`config.mk`:
```
export PLATFORM = ihp-sg13g2
export DESIGN_NAME = pc_gen
export DESIGN_NICKNAME = d
export VERILOG_FILES = /design/src/rtl/pc_gen.sv
export SDC_FILE = /design/constraint.sdc
export NUM_CORES = 1
export LEC_CHECK = 0
export BUFFER_PORTS_ARGS = -buffer_cell sg13g2_buf_1
export CELL_PAD_IN_SITES_DETAIL_PLACEMENT = 1
export CELL_PAD_IN_SITES_GLOBAL_PLACEMENT = 1
export CORE_UTILIZATION = 39
export DETAILED_ROUTE_END_ITERATION = 8
export PLACE_DENSITY = 0.82
export REMOVE_ABC_BUFFERS = 1
export SYNTH_ARGS = -nofsm -noshare
export SYNTH_HDL_FRONTEND = slang
export SYNTH_SLANG_ARGS = --single-unit
```
`constraint.sdc`:
```
create_clock -name clk -period 2.3 [get_ports clk]
set_input_delay 0.115 -clock clk [delete_from_list [all_inputs] [get_ports clk]]
set_output_delay 0.115 -clock clk [all_outputs]
set_load 0.03 [all_outputs]
```
`src/rtl/pc_gen.sv`:
```
// Program-counter generator: sequential fetch, redirects, trap vectoring,
// stall with a buffered redirect, halt/resume and misaligned-target detection.
module pc_gen #(
   parameter int unsigned          PC_WIDTH     = 32,
   parameter logic [PC_WIDTH-1:0]  RESET_VECTOR = PC_WIDTH'(32'h0000_0000),
   parameter logic [PC_WIDTH-1:0]  TRAP_VECTOR  = PC_WIDTH'(32'h0000_01C0),
   parameter int unsigned          INSTR_BYTES  = 4
) (
   input  logic                clk,
   input  logic                reset,
   input  logic                stall,
   input  logic                redirect_valid,
   input  logic [PC_WIDTH-1:0] redirect_target,
   input  logic                trap_req,
   input  logic                halt_req,
   input  logic                resume,
   output logic [PC_WIDTH-1:0] pc_out,
   output logic [PC_WIDTH-1:0] pc_plus,
   output logic                pc_valid,
   output logic                misalign,
   output logic                halted
);

   // INSTR_BYTES is a power of two, so its low bits form the alignment mask
   localparam logic [PC_WIDTH-1:0] ALIGN_MASK = PC_WIDTH'(INSTR_BYTES - 1);
   localparam logic [PC_WIDTH-1:0] PC_INCR    = PC_WIDTH'(INSTR_BYTES);

   typedef enum logic [1:0] {
      ST_BOOT = 2'd0,
      ST_RUN  = 2'd1,
      ST_HALT = 2'd2
   } state_e;

   state_e              state_q, state_d;
   logic [PC_WIDTH-1:0] pc_q, pc_d;
   logic                valid_q, valid_d;
   logic                misalign_q, misalign_d;
   logic                halted_q, halted_d;
   logic                pend_valid_q, pend_valid_d;
   logic [PC_WIDTH-1:0] pend_target_q, pend_target_d;

   logic                eff_valid;
   logic [PC_WIDTH-1:0] eff_target;
   logic                eff_misaligned;
   logic [PC_WIDTH-1:0] redir_pc;

   // A fresh redirect always wins over the one buffered during a stall
   assign eff_valid      = redirect_valid | pend_valid_q;
   assign eff_target     = redirect_valid ? redirect_target : pend_target_q;
   assign eff_misaligned = |(eff_target & ALIGN_MASK);
   assign redir_pc       = eff_misaligned ? TRAP_VECTOR : eff_target;

   assign pc_plus = pc_q + PC_INCR;

   // Next-state and next-output selection
   always_comb begin
      state_d       = state_q;
      pc_d          = pc_q;
      valid_d       = valid_q;
      halted_d      = halted_q;
      misalign_d    = 1'b0;
      pend_valid_d  = pend_valid_q;
      pend_target_d = pend_target_q;

      case (state_q)
         ST_BOOT: begin
            state_d  = ST_RUN;
            valid_d  = 1'b1;
            halted_d = 1'b0;
         end

         ST_RUN: begin
            if (trap_req) begin
               pc_d         = TRAP_VECTOR;
               pend_valid_d = 1'b0;
            end else if (stall && redirect_valid) begin
               pend_valid_d  = 1'b1;
               pend_target_d = redirect_target;
            end else if (stall) begin
               pc_d = pc_q;
            end else if (eff_valid) begin
               pc_d         = redir_pc;
               misalign_d   = eff_misaligned;
               pend_valid_d = 1'b0;
               if (halt_req) begin
                  state_d  = ST_HALT;
                  valid_d  = 1'b0;
                  halted_d = 1'b1;
               end
            end else if (halt_req) begin
               state_d  = ST_HALT;
               valid_d  = 1'b0;
               halted_d = 1'b1;
            end else begin
               pc_d = pc_plus;
            end
         end

         ST_HALT: begin
            if (trap_req) begin
               pc_d         = TRAP_VECTOR;
               pend_valid_d = 1'b0;
               state_d      = ST_RUN;
               valid_d      = 1'b1;
               halted_d     = 1'b0;
            end else if (redirect_valid) begin
               pc_d         = redir_pc;
               misalign_d   = eff_misaligned;
               pend_valid_d = 1'b0;
            end else if (resume) begin
               state_d  = ST_RUN;
               valid_d  = 1'b1;
               halted_d = 1'b0;
            end
         end

         default: begin
            state_d = ST_BOOT;
         end
      endcase
   end

   always_ff @(posedge clk or negedge reset) begin
      if (!reset) begin
         state_q       <= ST_BOOT;
         pc_q          <= RESET_VECTOR;
         valid_q       <= 1'b0;
         misalign_q    <= 1'b0;
         halted_q      <= 1'b0;
         pend_valid_q  <= 1'b0;
         pend_target_q <= '0;
      end else begin
         state_q       <= state_d;
         pc_q          <= pc_d;
         valid_q       <= valid_d;
         misalign_q    <= misalign_d;
         halted_q      <= halted_d;
         pend_valid_q  <= pend_valid_d;
         pend_target_q <= pend_target_d;
      end
   end

   assign pc_out   = pc_q;
   assign pc_valid = valid_q;
   assign misalign = misalign_q;
   assign halted   = halted_q;

endmodule

```
==> impl.org <==
** Critical path
- At the worst endpoint, the required time is 2.18 ns.
- The critical path starts at pc_out[3]$_DFFE_PN0P_.
- Number of cells traversed by the worst register-to-register path :: 6
- The worst setup path is of the flop to primary output kind.
- Worst setup EP type :: primary output
- Data arrives at the worst endpoint at ~2 ns.
- Max FO, Critical Path :: 8
- The worst register-to-register path ends at pc_out[21]$_DFFE_PN0P_.
- In this run the worst setup path terminates at pc_plus[28].
- Worst r2r src :: state_q[1]$_DFFE_PN0P_
- Kind of start point of the critical path :: flop
- Slack of the worst reg-to-reg path :: 0.55 ns

** Logic synthesis
- Each instance of the synthesized netlist takes up on average between 15 and 20 sq um.
- After synthesis, the largest area contributor takes up 42.81% of total cell area.
- By instance count, the leading cell after synthesis is dfrbpq_1.
- Post-synthesis sequential area ratio :: a little over two fifths
- Synth Flop Type :: dfrbpq_1
- Sorting the synthesized cells by how often they occur yields dfrbpq_1 (68), mux2_1 (60), o21ai_1 (41), nor2_1 (33).
- Register bit count reported by yosys :: approximately 70
- Dominant cell type by area after synthesis :: dfrbpq_1
- The cell area that synthesis handed to floorplanning was roughly 7800 sq um.
- Synthesized instance count :: ~470
- Cell types with the largest area share after synthesis :: dfrbpq_1 (43%), mux2_1 (14%), o21ai_1 (4.8%), xnor2_1 (3.5%), nand3_1 (3.5%)
- After synthesis, the netlist uses 33 different library cells.
- Number of warnings printed during yosys synthesis :: 1

** CTS
- After clock tree synthesis, the clock-pin slew on the worst setup and hold paths is 0.03 ns.
- The number of gates resized after CTS was 0.
- TritonCTS sink count :: 68
- TritonCTS created 17 clock buffers.
- Clock buffer depth :: 2
- In this run the number of H-tree levels came out at 4.
- Insertion delay of the later-clocked pin in the worst-skew pair :: between 0.2 and 0.3 ns
- TritonCTS built the clock tree.
- Clock root cell :: buf_8

** STA
- Number of slew-limit violations in the final report :: 0
- Sum Neg Setup Slack :: 0 ns
- On the final layout, the worst clock skew is approximately 0.0042 ns.
- For the pin with the worst max-slew slack, the measured transition is slightly below 0.6 ns.
- The worst pin sits at a relative slew slack of roughly three quarters.
- The max-fanout violation count is 1.
- Post-route minimum period :: 2.073 ns
- After layout, the worst path uses roughly nine tenths of the clock period.
- The count of final hold-check violations was 0.
- Setup slack on the critical path of the routed design comes to 0.2267 ns.
- Unrepaired setup endpoints after global routing :: no
- Setup violations remaining at the end of the flow were counted as 0.
- Timing would allow up to slightly below 500 MHz.

** Route
- Via/cell ratio :: 6.565
- Detailed-router iteration count before antenna repair :: 4
- Antenna Nets Post-Route :: 0
- Wires add up to slightly below 20000 um.
- After detailed routing, the average wire length per cell comes to 31.80 um.
- For this block, the via count after detailed routing is between 3000 and 4000.
- Violation count after the first detailed-routing iteration :: 283
- DR DRC count :: 0

** Floorplan
- Tap insertion was completed with 0 tapcells.
- Core area :: about 19000 sq um
- Rows :: 36
- The floorplan step set the die width to 176.3 um.
- Y dimension of the die :: ~180 um
- Effective utilization at floorplan :: between 40 and 50%
- Area of the die :: around 31000 sq um
- ~110 I/O pins were placed.

** Global route
- First-pass GRT wire length :: between 20000 and 30000 um
- The initial antenna violation count came to 0.
- GRT Total Usage :: 8.588%
- The number of global-route vias before repair is 4229.
- Entering global routing, the biggest net connects 17 pins.
- Residual overflow from global routing :: 0

** Power and ir drop
- In this run the power density over the cells is between 400 and 500 nW/um^2.
- The analysis attributes to cell leakage a power of ~0.61 uW.
- The worst-case IR drop observed on VDD is roughly 3.4 mV.
- After layout, the design draws a total of just over 4000 uW.

** Layout
- The number of antenna diodes in the final layout is 0.
- Final net count :: roughly 630
- Number of filler cells placed in the layout :: 1330
- Of the cells placed in the final design, the portion with a size suffix greater than 1 is ~5.0%.
- Compared with the post-synthesis result, the final layout area differs by 19.31%.
- Final core utilization :: 48.51%

** Job
- Across the run, the number of max-cap violations was 0.

** Placed design
- Once detailed placement completed, the half-perimeter wirelength came to roughly 15000 um.
- I/O Buffers :: 101
- Routability-driven placement finished with a final weighted congestion of about 0.5.
- Timing analysis after detailed placement gives a worst setup slack of roughly 0.47 ns.

** Run status
- Result of the run :: finished with violations
- The final reports fail on max-fanout violations.

** Hold path
- Min-Delay Path Class :: input port to flop
critical path, stage by stage (launching register included):
cell      delay [ns]
dfrbpq_1        0.25
nand4_1         0.27
nor4_2          0.42
buf_1           0.24
nand4_1         0.19
xnor2_1         0.11
buf_1           0.17
final cells by class:
cell class              instances  area, sq um  share of cell area (%)
clock inverters                12        65.32                  0.7035
clock buffers                  17        749.3                   8.071
flip-flops and latches         68         3331                   35.88
tie cells                       4        29.03                  0.3127
inverters                      14        76.20                  0.8208
multi-input cells             341         3908                   42.10
repair buffers                149         1125                   12.12
cell usage in the layout, fill, tap and decap left out, types with 2 or more instances in the layout:
cell,netlist,layout
a221oi_1,2,2
dlygate4sd3_1,0,3
nor2_1,33,33
nor3_1,10,10
nand2b_1,2,2
nor2b_1,7,7
nor4_1,5,5
a21o_1,7,7
xor2_1,10,10
inv_1,14,26
and2_1,8,8
nand2_1,30,30
o21ai_1,41,41
nand3_1,30,30
tielo,1,4
or3_1,8,8
buf_16,0,16
dfrbpq_1,68,68
a22oi_1,20,20
buf_2,15,5
mux2_1,60,60
and4_1,2,2
nor4_2,4,4
xnor2_1,19,19
a21oi_1,20,20
nand4_1,15,15
buf_1,26,140
nand3b_1,3,3
worst min-delay path by stage:
stage | from | end | slack, ns | cells past startpoint
global placement | halted$_DFFE_PN0P_ | halted$_DFFE_PN0P_ | 0.28 | 2
CTS | redirect_target[25] | pend_target_q[25]$_DFFE_PN0P_ | 0.004 | 2
floorplan | trap_req | state_q[1]$_DFFE_PN0P_ | 0.17 | 1
finish | redirect_target[3] | pend_target_q[3]$_DFFE_PN0P_ | 0.02 | 2
global route | redirect_target[3] | pend_target_q[3]$_DFFE_PN0P_ | 0.001 | 2
detailed placement | halted$_DFFE_PN0P_ | halted$_DFFE_PN0P_ | 0.30 | 2
through the flow:
step | cell area, sq um | hold WS (ns) | instances
2_1_floorplan | 7345 | 0.1709 | 427
3_3_place_gp | 8421 | 0.2843 | 573
3_5_place_dp | 8421 | 0.2963 | 573
4_1_cts | 9252 | 0.004451 | 603
5_1_grt | 9284 | 0.001237 | 605
6_report | 9284 | 0.02436 | 605
logic make-up after synthesis:
family          count (synthesis)  synth area share, %
simple gates                  162                19.40
compound gates                 90                11.42
flops                          68                42.81
buf+inv                        63                6.879
mux                            60                13.99
xor+xnor                       29                5.410
other cells                     1              0.09327
sequential cells by signal, summed over array words and instances (netlist names):
signal / cells
pc_valid: 1
misalign: 1
state_q: 2
halted: 1
pc_out: 30
pend_valid_q: 1
pend_target_q: 32
what timing repair did:
item,4_1_cts,5_1_grt
endpoints found under the setup margin,0,1
hold buffers,1,2
hold endpoints to repair,1,2
setup buffers,0,0
per-layer routing:
metal | routed length [um] | share of wire [%] | GRT usage (%)
Metal3 | 8358 | 43 | 13.14
Metal2 | 10140 | 53 | 22.15
Metal4 | 736 | 3.8 | 0.07287
Metal5 | 0 | 0 | 0
power breakdown:
group | switching [uW] | internal [uW]
registers | 110 | 1870
logic | 366 | 250
clock network | 439 | 1060
Power figures use the tool's default switching activity.
